[src/rtl/zbt_port_arbiter.sv]
// Three-way arbiter for a single pipelined ZBT SRAM port. It issues one access per cycle.
// Write data is delayed to the data slot, and read data is steered back to its owner by tag.
module zbt_port_arbiter #(
  parameter int AW      = 19,
  parameter int DW      = 36,
  parameter int MEM_LAT = 2
) (
  input  logic          clk,
  input  logic          reset,
  input  logic          disp_req,
  input  logic          disp_we,
  input  logic [AW-1:0] disp_addr,
  input  logic [DW-1:0] disp_wdata,
  output logic          disp_gnt,
  output logic          disp_rvalid,
  input  logic          cam_req,
  input  logic          cam_we,
  input  logic [AW-1:0] cam_addr,
  input  logic [DW-1:0] cam_wdata,
  output logic          cam_gnt,
  output logic          cam_rvalid,
  input  logic          proc_req,
  input  logic          proc_we,
  input  logic [AW-1:0] proc_addr,
  input  logic [DW-1:0] proc_wdata,
  output logic          proc_gnt,
  output logic          proc_rvalid,
  output logic [DW-1:0] rdata,
  output logic [AW-1:0] mem_addr,
  output logic          mem_we,
  output logic [DW-1:0] mem_wdata,
  output logic          mem_wdata_en,
  input  logic [DW-1:0] mem_rdata
);

  typedef struct packed {
    logic [1:0] owner;
    logic       we;
  } tag_t;

  localparam logic [1:0] OWN_DISP = 2'd0;
  localparam logic [1:0] OWN_CAM  = 2'd1;
  localparam logic [1:0] OWN_PROC = 2'd2;

  logic                        rr_proc;   // 0: cam favoured, 1: proc favoured
  logic [MEM_LAT:0]            vld_pipe;
  tag_t [MEM_LAT:0]            tag_pipe;
  logic [MEM_LAT:0][DW-1:0]    wd_pipe;

  logic          accept;
  tag_t          acc_tag;
  logic [AW-1:0] acc_addr;
  logic [DW-1:0] acc_wdata;
  logic          rd_slot;

  // disp always wins; cam/proc contend through the round-robin pointer
  always_comb begin
    disp_gnt = reset & disp_req;
    cam_gnt  = reset & ~disp_req & cam_req  & (~proc_req | ~rr_proc);
    proc_gnt = reset & ~disp_req & proc_req & (~cam_req  |  rr_proc);
  end

  always_comb begin
    accept    = disp_gnt | cam_gnt | proc_gnt;
    acc_tag   = '{owner: OWN_DISP, we: disp_we};
    acc_addr  = disp_addr;
    acc_wdata = disp_wdata;
    if (cam_gnt) begin
      acc_tag   = '{owner: OWN_CAM, we: cam_we};
      acc_addr  = cam_addr;
      acc_wdata = cam_wdata;
    end else if (proc_gnt) begin
      acc_tag   = '{owner: OWN_PROC, we: proc_we};
      acc_addr  = proc_addr;
      acc_wdata = proc_wdata;
    end
  end

  assign rd_slot      = vld_pipe[MEM_LAT] & ~tag_pipe[MEM_LAT].we;
  assign mem_wdata_en = vld_pipe[MEM_LAT] &  tag_pipe[MEM_LAT].we;
  assign mem_wdata    = wd_pipe[MEM_LAT];

  always_ff @(posedge clk or negedge reset) begin
    if (!reset) begin
      rr_proc     <= 1'b0;
      vld_pipe    <= '0;
      tag_pipe    <= '0;
      wd_pipe     <= '0;
      mem_addr    <= '0;
      mem_we      <= 1'b0;
      rdata       <= '0;
      disp_rvalid <= 1'b0;
      cam_rvalid  <= 1'b0;
      proc_rvalid <= 1'b0;
    end else begin
      vld_pipe <= {vld_pipe[MEM_LAT-1:0], accept};
      tag_pipe <= {tag_pipe[MEM_LAT-1:0], acc_tag};
      wd_pipe  <= {wd_pipe[MEM_LAT-1:0], (accept & acc_tag.we) ? acc_wdata : {DW{1'b0}}};
      mem_we   <= accept & acc_tag.we;
      if (accept)
        mem_addr <= acc_addr;
      if (cam_gnt)
        rr_proc <= 1'b1;
      else if (proc_gnt)
        rr_proc <= 1'b0;
      // data at the bus this cycle belongs to the access issued MEM_LAT cycles ago
      if (rd_slot)
        rdata <= mem_rdata;
      disp_rvalid <= rd_slot & (tag_pipe[MEM_LAT].owner == OWN_DISP);
      cam_rvalid  <= rd_slot & (tag_pipe[MEM_LAT].owner == OWN_CAM);
      proc_rvalid <= rd_slot & (tag_pipe[MEM_LAT].owner == OWN_PROC);
    end
  end

endmodule

[config.mk]
export PLATFORM = asap7
export DESIGN_NAME = zbt_port_arbiter
export DESIGN_NICKNAME = d
export VERILOG_FILES = /design/src/rtl/zbt_port_arbiter.sv
export SDC_FILE = /design/constraint.sdc
export NUM_CORES = 1
export LEC_CHECK = 0
export BUFFER_PORTS_ARGS = -buffer_cell BUFx2_ASAP7_75t_R
export CAP_MARGIN = 10
export CORE_MARGIN = 2
export CORE_UTILIZATION = 41
export CORNER = BC
export CTS_BUF_LIST = BUFx4_ASAP7_75t_R BUFx8_ASAP7_75t_R
export DETAILED_ROUTE_END_ITERATION = 12
export PLACE_DENSITY = 0.7
export SLEW_MARGIN = 20
export SYNTH_ARGS = -nofsm -noshare
export SYNTH_HDL_FRONTEND = slang
export SYNTH_SLANG_ARGS = --single-unit
export TNS_END_PERCENT = 20
[constraint.sdc]
# times in ps, capacitances in fF
create_clock -name clk -period 550 [get_ports clk]
set_input_delay 82.5 -clock clk [delete_from_list [all_inputs] [get_ports clk]]
set_output_delay 82.5 -clock clk [all_outputs]
set_load 0.5 [all_outputs]
==> results of run 1 <==
## worst register-to-register path, stage by stage (launching register included)
cell and delay, ps:
DFFASRHQNx1 52, AND2x2 20, OR4x1 56, AO221x1 82, BUFx3 43, AND4x2 33
## layout make-up
class | count | area share, %
flip-flops and latches | 180 | 44.2
repair buffers | 320 | 15.6
tie cells | 180 | 5.10
multi-input cells | 332 | 24.4
clock buffers | 18 | 1.95
inverters | 184 | 5.23
clock inverters | 14 | 1.06
well taps | 126 | 2.38
## power by group
group          internal (mW)  switching (mW)  total, mW
Sequential             0.404          0.0272      0.431
Clock                  0.156           0.187      0.343
Combinational          0.122           0.124      0.246
Total                  0.682           0.338       1.02
## cell usage after synthesis (all sizes together)
library cell,instances,area share (%)
AND2,7,0.59
AND3,3,0.21
AND4,36,3.2
AND5,56,5.3
AO21,56,4.0
AO211,1,0.19
AO221,56,6.7
BUF,109,7.0
DFFASRHQN,180,56
INV,184,6.6
NAND2,1,0.071
NOR2,56,4.0
OA211,1,0.095
OA31,20,3.6
OR3,38,2.7
OR4,1,0.083
TIEHI,1,0.036
## per-stage QoR
step	power [mW]	instance area (um^2)	utilization [%]
5_1_grt	1.06	154	52.6
3_5_place_dp	0.686	149	50.8
3_3_place_gp	0.683	149	50.8
4_1_cts	1.03	154	52.4
6_report	1.02	154	52.6
2_1_floorplan	0.597	130	-
## metal layers
metal | wire length [um] | share of wire [%]
M4 | 459 | 14
M2 | 1070 | 33
M6 | 0 | 0
M7 | 0 | 0
M3 | 1440 | 45
M5 | 247 | 7.7
## kinds of logic after synthesis
kind of cell	Yosys count	share of synthesized area [%]
AND/OR/NAND/NOR	198	16.2
AO/OA/AOI/OAI	134	14.5
flip-flops	180	55.7
other	1	0.0357
buffers and inverters	293	13.6
## how the worst max path moves through the flow
stage,startpoint,to,cells past startpoint
after floorplan,disp_req,cam_gnt,5
after global placement,reset,wd_pipe[17],5
after detailed placement,reset,wd_pipe[30],5
after CTS,reset,proc_gnt,6
after global routing,reset,proc_gnt,6
final,reset,proc_gnt,6
## registers in the layout (all words and copies together) (netlist names), 3 cells and up
register and cells:
mem_addr 19, mem_wdata 36, rdata 36, tag_pipe 9, vld_pipe 3, wd_pipe 72
==> results.yml, run 1 <==
outcome:
  status: "complete, no violations"
sta:
  worst_pin_slew_ps: 189
  finalCritPeriodShare_pct: 73.3
  finalSetupViolCount: 0
  rsz0062_at_grt: "no"
  whs_ps: 26.0
  fin_setup_tns_ps: 0
  final-hold-violation-count: 0
  fmax_ghz: 2.48
  fin_crit_ps: 403
  slew_violations: 0
  skew_ps: 4.62
  max-slew-margin-rel_pct: 41.0
  fin_ws_ps: 147
placement:
  dp_hpwl_um: 2470
  placed_cells: 1320
  gp_congestion: 0.564
  io_buffers: 307
  post-place-ws_ps: 144
setup_path:
  path_cells: "BUFx4 > INVx1 > OR4x1 > BUFx6f > INVx1 > BUFx2"
  rrSetupSlack_ps: 249
  critPathMaxStageDelay_ps: 72
  crit_fanout: 61
  endpoint_kind: "primary output"
  cp-start-kind: "input pin"
  critPathKind: "input pin to primary output"
  critPathTopFamily: "buffers and inverters"
  r2r_cells: 5
  r2r_end: "wd_pipe[22]"
  crit_path_frequent_cell: "INVx1"
  cp_data_required_time_ps: 468
  r2r-start: "rr_proc"
  crit_slowest_cell: "OR4x1"
  crit_arrival_ps: 321
  critPathBufInv: 5
detailed_routing:
  drtIter0Drc: 355
  vias: 8892
  wl_um: 3220
  drc: 0
  firstDrtPassIters: 4
  antenna_left: 0
  routedWlPerCell_um: 2.38
  via_per_inst: 6.57
cts:
  cts_hold_buf: 0
  clk_latency_ps: 60
  cts.sinks: 180
  cts_setup_buffers: 0
  post_cts_resized: 0
  ctsLongestPathBuffers: 2
  cts_tree: "done"
  root_buffer: "BUFx4"
  numCtsBuffers: 17
  clk_pin_slew_ps: 15
  h-tree-depth: 4
floorplanning:
  ios: 308
  die_h_um: 21.3
  start_util_pct: 41.8
  die-width_um: 21.3
  dieArea_um2: 453
  rows: 63
  core-area_um2: 293
global_route:
  grt_overflow: 0
  grt_usage_pct: 8.36
  top_usage_layer: "M2"
  grt_max_degree: 136
  m4_usage_pct: 5.08
  grt_pass1_wl_um: 4770
  grt_pass1_vias: 8209
  grtUsagem2_pct: 16.7
  use_m3_pct: 15.6
logic_synthesis:
  yosysWarnings: 1
  synth-seq-cells: 180
  synth_area_um2: 123
  synth.avg_cell_area_um2: 0.152
  synth_cells: 806
  yosysSeqAreaShare_pct: 55.7
  ys_types: 21
layout:
  nNetsFinal: 1424
  multi_input_area_um2: 37.7
  area_growth_pct: 25.9
  diodes: 0
  drive_above_1_share_pct: 32.6
  fin_cells: 1354
  layout_commonest_cell: "BUFx2"
  layout_common_cells: "BUFx2, INVx1, DFFASRHQNx1, TIEHIx1"
  n_fill_cell: 1557
  area.sequential_um2: 68.2
run:
  drv_cap: 0
pwr:
  vdd_ir_drop_max_mv: 2.15
  power.static_leakage_nw: 60.9
  powerDensity_mw_per_mm2: 6610
hold_path:
  hold_path_class: "input pin to asynchronous set/reset pin"
No activity file was read; power rests on OpenSTA's default activity.
==> run 2: changes to the inputs <==
ABC_AREA = 1   (was default)
clock period = 375 ps   (was 550 ps; I/O delays follow)
==> run 2 against run 1 <==
Compared with the run above:
- global-route usage decreased by 0.74 points
- flip-flop and latch count unchanged
- routed wire length decreased by 9.4%
- combinational power increased by 55%
- first-iteration DRC count decreased by 60%
- critical path type is now flop to primary output
- highest routed layer unchanged
==> results.yml, run 2 <==
logic_synthesis:
  ys_top_cells_by_area: "DFFASRHQNx1, INVx1, OAI21x1, AOI21x1, NAND3x1"
  yosys-top-cells-count: "INVx1, DFFASRHQNx1, OAI21x1"
  yosysMostFrequentCell: "INVx1"
  yosysWarnings: 1
  synth_area_um2: 127
  postSynth.asyncResetShare_pct: 100
  synth_cells: 870
  synth_flop_cell: "DFFASRHQNx1"
  synth_top_area_share_pct: 53.6
  synth_top_cell_by_area: "DFFASRHQNx1"
  yosysSeqAreaShare_pct: 53.6
  ys_types: 21
  synth-seq-cells: 180
  synth.avg_cell_area_um2: 0.146
detailed_routing:
  vias: 8306
  antenna_left: 0
  firstDrtPassIters: 4
  routedWlPerCell_um: 2.01
  via_per_inst: 5.72
  drc: 0
  drtIter0Drc: 142
  wl_um: 2910
sta:
  fin_ws_ps: 58.7
  fin_crit_ps: 316
  slew_violations: 0
  final-hold-violation-count: 0
  worst_pin_slew_ps: 146
  rsz0062_at_grt: "no"
  skew_ps: 5.62
  finalCritPeriodShare_pct: 84.3
  finalSetupViolCount: 0
  fmax_ghz: 3.16
  max-slew-margin-rel_pct: 54.3
  fin_setup_tns_ps: 0
cts:
  numCtsBuffers: 17
  h-tree-depth: 4
  cts_setup_buffers: 0
  ctsLongestPathBuffers: 2
  clk_pin_slew_ps: 18
  root_buffer: "BUFx4"
  cts_tree: "done"
  cts_hold_buf: 0
  cts.sinks: 180
  post_cts_resized: 0
  clk_latency_ps: 61
setup_path:
  crit_start: "rr_proc"
  crit_arrival_ps: 260
  cp-start-kind: "flop"
  r2r-start: "rr_proc"
  critPathKind: "flop to primary output"
  critPathMaxStageDelay_ps: 47
  crit_slowest_cell: "DFFASRHQNx1"
  cp_data_required_time_ps: 319
  path_cells: "INVx1 > AO21x1 > NOR2x2 > BUFx6f > BUFx2"
  endpoint_kind: "primary output"
  critPathTopFamily: "buffers and inverters"
  crit_fanout: 34
  critPathBufInv: 3
layout:
  finalCoreUtilization_pct: 53.4
  area.sequential_um2: 68.2
  nNetsFinal: 1521
  n_fill_cell: 1664
  area_growth_pct: 27.3
  regMostFlops: "wd_pipe"
  largest_reg_flops: 72
  stdcell_area_um2: 162
  layout_commonest_cell: "BUFx2"
  drive_above_1_share_pct: 34.3
  layout_common_cells: "BUFx2, INVx1, DFFASRHQNx1, TIEHIx1, OAI21x1"
  multi_input_area_um2: 42.4
  diodes: 0
pwr:
  vdd_ir_drop_max_mv: 2.79
  power.static_leakage_nw: 68.1
  powerDensity_mw_per_mm2: 9430
placement:
  post-place-ws_ps: 64.8
  placed_area_um2: 156
  dp_hpwl_um: 2330
  io_buffers: 307
  gp_congestion: 0.558
hold_path:
  hold_start: "mem_rdata[1]"
  hold_path_class: "input pin to flop"
global_route:
  grt_pass1_vias: 8042
  grt_overflow: 0
  grt_usage_pct: 7.62
  grt_max_degree: 144
  grt_pass1_wl_um: 4440
floorplanning:
  core-area_um2: 303
  start_util_pct: 42.0
  ios: 308
  dieArea_um2: 467
  die-width_um: 21.6
  rows: 64
  die_h_um: 21.6
run:
  drv_cap: 0
outcome:
  status: "complete, no violations"
==> run 2: changes by cell type after synthesis, sizes merged, moves of 36 or more <==
cell,delta
OR3,-38
OAI21,+75
AO221,-56
INV,+40
NAND3,+37
AOI21,+59
AND4,-36
AND5,-56
==> run 2: cell type report <==
cell class | count | area share, %
Clock buffer | 20 | 2.07
Clock inverter | 12 | 1.10
Inverter | 224 | 6.13
Multi-Input combinational cell | 386 | 26.2
Sequential cell | 180 | 42.1
Tap cell | 128 | 2.31
Tie cell | 180 | 4.86
Timing Repair Buffer | 323 | 15.2
==> run 2: routing by layer <==
layer  part of all wire, %  routed length, um  global-route usage (%)  vias to the layer above
M7                       0                  0                       0                        -
M6                       0                  0                       0                        0
M2                      34                990                    15.4                     4309
M3                      42               1220                    13.2                      536
M4                      14                411                    4.97                      206
M1                       -                  -                       -                     3255
M5                      10                293                    4.48                        0
==> run 2: stage by stage <==
stage | power (mW) | hold slack [ps] | std cells
2_1_floorplan | 0.877 | 30.8 | 1049
3_3_place_gp | 1.01 | 30.9 | 1419
3_5_place_dp | 1.01 | 31.1 | 1419
4_1_cts | 1.54 | 5.05 | 1451
5_1_grt | 1.59 | 2.84 | 1453
6_report | 1.53 | 8.31 | 1453
==> run 2: where the power goes <==
group          total [mW]  leakage [nW]  switching, mW  internal (mW)
clock               0.530          3.78          0.277          0.253
sequential          0.616          19.4         0.0329          0.583
combinational       0.382          45.0          0.208          0.173
total                1.53          68.1          0.518           1.01
==> run 2: final timing paths <==
| kind | endpoint | cells after the start | slack, ps |
|---|---|---|---|
| max | cam_gnt | 5 | 59 |
| min | rdata[1] | 2 | 8 |
| max reg2reg | wd_pipe[11] | 7 | 114 |
| min reg2reg | mem_wdata[35] | 1 | 27 |
| max in group asynchronous | rdata[4] | 5 | 203 |
| min in group asynchronous | wd_pipe[18] | 2 | 21 |
==> run 2: logic make-up after synthesis <==
logic type      after synthesis  share of synthesized area [%]
buf+inv                     303                           13.1
simple gates                195                           16.9
compound gates              191                           16.3
flops                       180                           53.6
other cells                   1                         0.0344
